File: config.mk
export PLATFORM = asap7
export DESIGN_NAME = cmp_seq_ctrl
export DESIGN_NICKNAME = d
export VERILOG_FILES = /design/src/rtl/cmp_seq_ctrl.sv
export SDC_FILE = /design/constraint.sdc
export NUM_CORES = 1
export LEC_CHECK = 0
export ABC_AREA = 1
export BUFFER_PORTS_ARGS = -buffer_cell BUFx2_ASAP7_75t_R
export CORE_UTILIZATION = 59
export CORNER = WC
export DETAILED_ROUTE_END_ITERATION = 10
export PLACE_DENSITY = 0.86
export SYNTH_ARGS = -nofsm -noshare
export SYNTH_HDL_FRONTEND = slang
export SYNTH_SLANG_ARGS = --single-unit
File: constraint.sdc
# times in ps, capacitances in fF
create_clock -name clk -period 631 [get_ports clk]
set_input_delay 63.1 -clock clk [delete_from_list [all_inputs] [get_ports clk]]
set_output_delay 63.1 -clock clk [all_outputs]
set_load 1 [all_outputs]
File: src/rtl/cmp_seq_ctrl.sv
// cmp_seq_ctrl
// Sequences a WIDTH-bit unsigned magnitude compare through one external,
// combinational 4-bit cascadable comparator. Operands are walked one nibble
// per cycle, least-significant nibble first. Each nibble result is registered
// and fed back as the cascade input for the next, more significant nibble.
//
// Ports:
//   clk, rst                  rising-edge clock, synchronous active-high reset
//   start                     request pulse, sampled only in IDLE
//   a, b                      operands, latched when start is accepted
//   busy                      high in RUN and DONE
//   done                      one-cycle pulse, result valid
//   a_lt, a_eq, a_gt          registered result, held until the next done
//   cmp_err                   comparator gave a non-one-hot result this operation
//   cmp_a, cmp_b              nibble driven to the comparator
//   cmp_li, cmp_ei, cmp_gi    cascade inputs (lower-nibble result)
//   cmp_lo, cmp_eo, cmp_go    comparator outputs for the current nibble
module cmp_seq_ctrl #(
  parameter int WIDTH = 16
) (
  input  logic             clk,
  input  logic             rst,
  input  logic             start,
  input  logic [WIDTH-1:0] a,
  input  logic [WIDTH-1:0] b,
  output logic             busy,
  output logic             done,
  output logic             a_lt,
  output logic             a_eq,
  output logic             a_gt,
  output logic             cmp_err,
  output logic [3:0]       cmp_a,
  output logic [3:0]       cmp_b,
  output logic             cmp_li,
  output logic             cmp_ei,
  output logic             cmp_gi,
  input  logic             cmp_lo,
  input  logic             cmp_eo,
  input  logic             cmp_go
);

  localparam int NIB  = WIDTH / 4;
  localparam int IDXW = (NIB > 1) ? $clog2(NIB) : 1;
  localparam logic [IDXW-1:0] LAST_IDX = IDXW'(NIB - 1);

  typedef enum logic [1:0] {
    IDLE = 2'd0,
    RUN  = 2'd1,
    DONE = 2'd2
  } state_t;

  state_t state, state_next;

  logic [WIDTH-1:0] sa, sb;
  logic [IDXW-1:0]  idx;
  logic             cl, ce, cg;
  logic             err_sticky;
  logic [2:0]       captured;
  logic             one_hot;
  logic             last_nib;

  assign captured = {cmp_lo, cmp_eo, cmp_go};
  assign one_hot  = (captured == 3'b100) || (captured == 3'b010) || (captured == 3'b001);
  assign last_nib = (idx == LAST_IDX);

  // State register.
  always_ff @(posedge clk) begin
    if (rst) begin
      state <= IDLE;
    end else begin
      state <= state_next;
    end
  end

  // Next-state and comparator-facing outputs. Outside RUN the comparator sees
  // zero nibbles and an "equal" cascade so it idles in a defined state.
  always_comb begin
    state_next = state;
    busy       = 1'b0;
    done       = 1'b0;
    cmp_a      = 4'd0;
    cmp_b      = 4'd0;
    cmp_li     = 1'b0;
    cmp_ei     = 1'b1;
    cmp_gi     = 1'b0;
    case (state)
      IDLE: begin
        if (start) state_next = RUN;
      end
      RUN: begin
        busy   = 1'b1;
        cmp_a  = sa[3:0];
        cmp_b  = sb[3:0];
        cmp_li = cl;
        cmp_ei = ce;
        cmp_gi = cg;
        if (last_nib) state_next = DONE;
      end
      DONE: begin
        busy       = 1'b1;
        done       = 1'b1;
        state_next = IDLE;
      end
      default: state_next = IDLE;
    endcase
  end

  // Datapath: operand shift registers, cascade feedback and result capture.
  // A non-one-hot comparator result is passed through untouched; only the
  // sticky error flag records that it happened.
  always_ff @(posedge clk) begin
    if (rst) begin
      sa         <= '0;
      sb         <= '0;
      idx        <= '0;
      cl         <= 1'b0;
      ce         <= 1'b0;
      cg         <= 1'b0;
      err_sticky <= 1'b0;
      a_lt       <= 1'b0;
      a_eq       <= 1'b0;
      a_gt       <= 1'b0;
      cmp_err    <= 1'b0;
    end else begin
      case (state)
        IDLE: begin
          if (start) begin
            sa         <= a;
            sb         <= b;
            idx        <= '0;
            cl         <= 1'b0;
            ce         <= 1'b1;
            cg         <= 1'b0;
            err_sticky <= 1'b0;
          end
        end
        RUN: begin
          {cl, ce, cg} <= captured;
          sa           <= sa >> 4;
          sb           <= sb >> 4;
          idx          <= idx + IDXW'(1);
          if (!one_hot) err_sticky <= 1'b1;
          if (last_nib) begin
            {a_lt, a_eq, a_gt} <= captured;
            cmp_err            <= err_sticky | ~one_hot;
          end
        end
        default: ;
      endcase
    end
  end

endmodule
### Word level (Yosys, flattened, before mapping)

Cells that the tools add are included.

* bits in registers: 44
* input bits: 38
* output and inout bits: 17
* word-level logic and storage cells: 56

* $add $sub $neg: 1
* equal/unequal tests: 9
* muxes and demuxes: 23
* bitwise gates (word level): 2
* reductions and logical operators: 9

Operator list (number)
* case mux 16 bit (2 select lines): 2
* two-way mux 16 bit: 2
* two-way mux 1 bit: 8
* two-way mux 4 bit: 2
* case mux 1 bit (2 select lines): 4
* case mux 2 bit (2 select lines): 2
* two-way mux 2 bit: 3
* != test 2 bit, second input constant: 3
* AND reduction 2 bit: 3
* == test 2 bit, second input constant: 2
* == test 3 x 1 -> 1 bit, second input constant: 1
* == test 3 x 2 -> 1 bit, second input constant: 1
* == test 3 bit, second input constant: 1
* AND reduction 3 bit: 1
* adder 2 x 1 -> 2 bit, second input constant: 1
* == test 2 x 1 -> 1 bit, second input constant: 1
* zero test 2 bit: 1
* logical OR 1 bit: 2
* nonzero test 2 bit: 1
* OR reduction 2 bit: 1
* NOT 1 bit: 1
* OR 1 bit: 1

### Longest topological paths before layout

Gate-level depths: netlist of the first run.

* depth in word-level cells: 5
* mapped depth: 6
* mapped depth without buffers: 6

### Worst setup path after synthesis of the first run

OpenSTA, ideal clock, no wires.

* path kind: reg-to-output
* start: register state[1]
* end: output cmp_a[0]
* arrival time: 267.1 ps
* data required time: 567.9 ps
* slack: 300.8 ps
* stages on the path, launching flop included: 5
* path buffers: 2
* cell sequence: DFFHQNx1 NAND2x2 BUFx6f BUFx6f NOR2x1

* longest elaborated chain between the ends: 2

Ends and longest elaborated chain
* from (decl): RTL line 52 `state_t state, state_next;`
* from (signal assigned): RTL line 71 `state <= state_next;`
* == test 2 x 1 -> 1 bit: RTL line 86 `case (state)`
* two-way mux 4 bit: RTL line 86
* to (decl): RTL line 32 `output logic [3:0] cmp_a,`

No other way between the ends.

### Worst setup path after layout of the first run

* start: register state[1]
* end: output cmp_b[2]

* longest elaborated chain between the ends: 2

Ends and longest elaborated chain
* == test 2 x 1 -> 1 bit: RTL line 86
* two-way mux 4 bit: RTL line 86
* to (decl): RTL line 33 `output logic [3:0] cmp_b,`

No other way between the ends.

==> reports/qor.yml, run 1 <==
status:
  status: "completed"
place:
  dp_hpwl_um: 367
  gp_congestion: 0.494
  dp_cells: 339
  io_buffers: 54
detailed_routing:
  wirelength_um: 499
  viasPerCell: 6.09
  drc_errors: 0
  route.antenna.remaining_nets: 0
  highest_layer: "M5"
  vias: 2120
  m4_wirelength_um: 47
  drt-m2-wl_um: 188
  firstDrtPassIters: 2
  drt_first_iter_violations: 35
  wire_per_inst_um: 1.43
  m3_length_um: 229
cts:
  postCtsSetupBuffers: 0
  clock_path_buffers: 2
  clock_sinks: 44
  path_clk_slew_ps: 62
  htree_num_levels: 2
  cts_root_buffer: "BUFx2"
  insertion_delay_ps: 82
  cts_tree: "built"
  cts_buffers: 5
worst_setup_path:
  worst-setup-path-type: "reg2out"
  reg2reg_slack_ps: 167
  required_ps: 568
  crit_fanout: 25
  worstSetupEndpointType: "output pin"
  start_kind: "flip-flop"
  crit_arrival_ps: 459
sta:
  drv_slew: 0
  post-route-min-period_ps: 522
  fin_skew_ps: 9.00
  fmax_mhz: 1920
  rsz0062_at_grt: "false"
  fin_tns_setup_ps: 0
  slew_headroom_pct: 25.4
  setup_viol: 0
  tightestPinTransition_ps: 239
  fin_crit_sh_pct: 82.7
  hold_violations: 0
worst_hold_path:
  worstHoldPathType: "in2reg"
yosys:
  syn_area_um2: 32.3
  synth_nets: 285
  seq_area_frac_synth_pct: 39.8
  syn_avg_cell_area_um2: 0.131
  synth_cell_type_count: 24
  ys_warn_count: 1
  synth_cells: 247
  ys_seq_elements: 44
final_layout:
  drive_above_1_share_pct: 36.1
  area_growth_pct: 15.0
  fin_cells: 348
  n_antenna_cell: 0
  finalNetCount: 331
global_routing:
  grt_pass1_wl_um: 858
  overflow: 0
  grt_max_degree: 40
  grt_usage_pct: 7.47
  grt_pass1_vias: 2143
power:
  leakage_nw: 409
  ir_drop_mv: 1.07
  p_per_area_nw_per_um2: 3890
flow_run:
  cap_violations: 0
floorplanning:
  rows: 27
  core_um2: 53.5
  die_area_um2: 88.2
  start_util_pct: 60.2
  io_pins: 55
  die_w_um: 9.39
  dieHeight_um: 9.39
==> final timing paths <==
check             depth (start not counted)                   to                   from
setup / recovery                          4             cmp_b[2]  state[1]$_SDFFE_PP0P_
setup reg to reg                          5   sa[0]$_SDFFE_PP0P_  state[1]$_SDFFE_PP0P_
hold / removal                            3  sa[14]$_SDFFE_PP0P_                  a[14]
hold reg to reg                           2   sa[4]$_SDFFE_PP0P_     sa[8]$_SDFFE_PP0P_
==> timing repair <==
| action | 4_1_cts | 5_1_grt |
|---|---|---|
| hold endpoints to repair | 1 | 0 |
| resized for setup | 0 | 0 |
| hold buffers | 1 | 0 |
==> logic make-up after synthesis <==
| group | count (synthesis) | share of synthesized area, % |
|---|---|---|
| DFF | 44 | 39.8 |
| AOI/OAI and AO/OA | 97 | 32.5 |
| buffers and inverters | 39 | 8.95 |
| and+or+nand+nor | 67 | 18.7 |
==> state kept, by name, indices dropped and copies added (netlist names), 2 cells and up <==
signal and count:
sa 16, state 2, sb 16, idx 2
==> cell usage in the layout (no fill, tap or decap) <==
cell,instances
BUFx2,63
DFFHQNx1,44
NOR2x1,29
OA21x2,28
NAND2x1,27
AOI21x1,27
AO21x1,25
INVx1,16
AOI22x1,8
OAI21x1,5
AND3x1,4
OR2x2,3
AO32x1,2
BUFx10,2
INVx3,1
NAND2x2,1
INVx5,1
AND2x4,1
AOI221x1,1
INVx2,1
OA211x2,1
AND2x2,1
NOR2x2,1
BUFx4f,1
BUFx3,1
==> per-layer routing <==
metal  GRT usage (%)  vias to the layer above
M1                 -                      909
M2              15.3                     1068
M3              14.4                      107
M4              3.21                       36
M5              3.75                        0
M6                 0                        0
M7                 0                        -
==> metrics by stage <==
stage / hold WS (ps) / setup slack [ps] / area [um2] / power (mW) / util, %
5_1_grt: 0.437 / 85.1 / 37.1 / 0.149 / 69.3
3_3_place_gp: 90.3 / 190 / 36.1 / 0.107 / 67.5
6_report: 4.72 / 109 / 37.1 / 0.144 / 69.3
2_1_floorplan: 72.6 / 301 / 32.3 / 0.103 / -
3_5_place_dp: 90.8 / 182 / 36.1 / 0.107 / 67.5
4_1_cts: 2.26 / 106 / 37.1 / 0.145 / 69.3
==> layout make-up <==
cell class                 instances  area, um2
clock buffer                       8      0.889
fill                             296       16.5
inverter                          19      0.933
multi-input combinational        164       16.5
sequential                        44       12.8
tap                               54       1.57
timing repair buffer              59       4.32
==> cells in the mapped netlist <==
library cell,count,share of area [%]
DFFHQNx1,44,40
NOR2x1,29,7.9
OA21x2,28,8.9
AOI21x1,27,9.8
NAND2x1,27,7.3
AO21x1,25,6.8
INVx1,16,2.2
BUFx2,10,2.3
AOI22x1,8,3.6
BUFx6f,6,2.7
OAI21x1,5,1.8
AND3x1,4,1.1
BUFx3,4,1.1
OR2x2,3,0.81
AO32x1,2,0.72
AND2x2,1,0.27
AND2x4,1,0.45
AOI221x1,1,0.63
INVx2,1,0.18
INVx3,1,0.23
INVx5,1,0.32
NAND2x2,1,0.45
NOR2x2,1,0.45
OA211x2,1,0.36
==> critical path, cell delays in order (launching register included) <==
cell	delay [ps]
DFFHQNx1	121
NAND2x2	114
BUFx2	84
NOR2x1	22
BUFx2	32
==> where the power goes <==
group          switching (mW)  leakage [nW]  internal, mW  total [mW]
Clock                  0.0205          15.1        0.0190      0.0396
Sequential            0.00275           121        0.0706      0.0735
Combinational          0.0166           272        0.0143      0.0313
Total                  0.0399           409         0.104       0.144
Power figures use the tool's default switching activity.
==> run 2: changes to the inputs <==
- CORE_UTILIZATION: 59 -> 50
- PLACE_DENSITY: 0.86 -> 0.78
- clock period: 631 -> 430 ps (I/O delays scaled with it)
==> run 2 against run 1 <==
Sequential power grew 47%. Clock skew is 0.68 ps lower. Via count is 4.7% higher. Wire length increased by 4.4%. Core utilization shrank 8.0 points. Design area rose by 3.4%. Critical path depth increased by 1. Critical path type unchanged. Critical endpoint is now cmp_b[0]. Largest cell class unchanged. Largest power group unchanged.
==> reports/qor.yml, run 2 (synthesized netlist as in run 1, its figures left out) <==
status:
  status: "completed"
detailed_routing:
  viasPerCell: 6.03  # -1.0%
  vias: 2219  # +4.7%
  wire_per_inst_um: 1.42  # -1.3%
  drt_first_iter_violations: 34  # -2.9%
  route.antenna.remaining_nets: 0  # unchanged
  drc_errors: 0  # unchanged
  wirelength_um: 521  # +4.4%
  firstDrtPassIters: 3  # +1
sta:
  tightestPinTransition_ps: 208  # -30.4 ps
  setup_slack_ps: 18.5  # -90.7 ps
  slew_headroom_pct: 34.9  # +9.5 points
  hold_violations: 0  # unchanged
  fmax_mhz: 2430
  setup_viol: 0  # unchanged
  post-route-min-period_ps: 411
  drv_slew: 0  # unchanged
  fin_tns_setup_ps: 0  # unchanged
  fin_skew_ps: 8.32  # -0.679 ps
  rsz0062_at_grt: "false"
  fin_crit_sh_pct: 95.7
global_routing:
  grt_pass1_vias: 2158  # +0.70%
  grt_pass1_wl_um: 893  # +4.1%
  grt_max_degree: 38  # -5.0%
  overflow: 0  # unchanged
  grt_usage_pct: 6.84  # -0.64 points
worst_setup_path:
  worstSetupEndpointType: "output pin"
  crit_arrival_ps: 369  # -90 ps
  path_cells: "INVx3, NAND2x2, BUFx10, NOR2x1, BUFx2"
  slowest_delay_ps: 100  # -20 ps
  required_ps: 387  # -181 ps
  start_kind: "flip-flop"
  slowest_stage: "DFFHQNx1"
  worst-setup-path-type: "reg2out"
  crit_fanout: 37  # +48%
final_layout:
  reg_top3: "sa (16), sb (16)"
  mostFrequentLayoutCells: "BUFx2, DFFHQNx1, NOR2x1"
  post-route-util_pct: 61.3  # -8.0 points
  fin_cells: 368  # +5.7%
  area_growth_pct: 18.9
  multiInputGateArea_um2: 16.5  # unchanged
  drive_above_1_share_pct: 39.4  # +3.3 points
  register_area_um2: 12.8  # unchanged
  nFillCells: 352  # +19%
  finalNetCount: 347  # +4.8%
  n_antenna_cell: 0  # unchanged
  mostFrequentLayoutCell: "BUFx2"
floorplanning:
  die_w_um: 10.0  # +6.8%
  die_area_um2: 101  # +14%
  io_pins: 55  # unchanged
  dieHeight_um: 10.0  # +6.8%
  rows: 29  # +7.4%
  core_um2: 62.6  # +17%
  start_util_pct: 51.5  # -8.7 points
worst_hold_path:
  worstHoldPathType: "in2reg"
power:
  p_clk_share_pct: 23.8  # -3.6 points
  leakage_nw: 425  # +3.9%
  internal_power_mw: 0.146  # +40%
  p_comb_share_pct: 23.5  # +1.8 points
  seqPwrFrac_pct: 52.7  # +1.8 points
  swShare_pct: 28.5  # +0.79 points
  fin_total_pwr_mw: 0.204  # +42%
  p_sw_mw: 0.0582  # +46%
  ir_drop_mv: 1.64  # +54%
  p_per_area_nw_per_um2: 5330  # +37%
cts:
  insertion_delay_ps: 80  # -2 ps
  cts_buffers: 5  # unchanged
  htree_num_levels: 2  # unchanged
  cts_root_buffer: "BUFx2"
  path_clk_slew_ps: 63  # about the same
  clock_sinks: 44  # unchanged
  clock_path_buffers: 2  # unchanged
  cts_tree: "built"
place:
  pre_cts_slack_ps: 61.3  # -120 ps
  dp_cells: 347  # +2.4%
  gp_congestion: 0.510  # +3.1%
  dp_hpwl_um: 385  # +4.9%
  io_buffers: 54  # unchanged
flow_run:
  cap_violations: 0  # unchanged
[run 2: changes by cell type in the layout (fill, tap and decap cells not counted)]
cell / before / now
BUFx2: 63 / 78
BUFx3: 1 / 2
BUFx4f: 1 / 0
INVx3: 1 / 2
[run 2: power by group through the flow]
stage / Clock (mW) / Combinational, mW / Sequential [mW]
5_1_grt: 0.0526 / 0.0507 / 0.108
3_5_place_dp: 0 / 0.0465 / 0.112
4_1_cts: 0.0498 / 0.0481 / 0.108
3_3_place_gp: 0 / 0.0463 / 0.112
2_1_floorplan: 0 / 0.0397 / 0.111
6_report: 0.0487 / 0.0480 / 0.108
[run 2: worst max-delay path: cells and delay by family, from the launching register on]
family	cells	cell delay [ps]
flops	1	100
simple gates	2	60
buf+inv	3	119
[run 2: through the flow]
| stage | hold WS (ps) | instance area (um2) |
|---|---|---|
| global placement | 80.5 | 36.6 |
| global route | 0.660 | 38.3 |
| detailed placement | 81.5 | 36.6 |
| CTS | 6.38 | 38.1 |
| floorplan | 52.5 | 32.3 |
| finish | 7.06 | 38.3 |
[run 2: worst paths after layout]
path	slack, ps	cells past startpoint	to	from
worst max-delay path	19	5	cmp_b[0]	state[0]$_SDFFE_PP0P_
worst min-delay path	7	4	sb[3]$_SDFFE_PP0P_	b[3]
worst max register to register	90	5	sa[2]$_SDFFE_PP0P_	state[1]$_SDFFE_PP0P_
worst min register to register	91	2	sb[8]$_SDFFE_PP0P_	sb[12]$_SDFFE_PP0P_
[run 2: repair_timing]
item	4_1_cts	5_1_grt
hold buffers	10	0
hold endpoints to repair	10	0
pin swaps	1	0
setup endpoints to repair	11	10
setup buffers	1	2
gates resized for setup	0	2
[run 2: layout make-up]
cell class / count / area share [%]
sequential: 44 / 33.5
timing repair buffer: 75 / 14.7
clock buffer: 7 / 1.67
tap: 58 / 4.41
clock inverter: 1 / 0.190
inverter: 19 / 2.43
multi-input combinational: 164 / 43.1
[run 2: per-layer routing]
layer / routed length (um) / global-route usage [%]
M2: 215 / 15.4
M3: 234 / 12.5
M4: 46 / 3.22
M5: 24 / 2.43
M6: 0 / 0
M7: 0 / 0
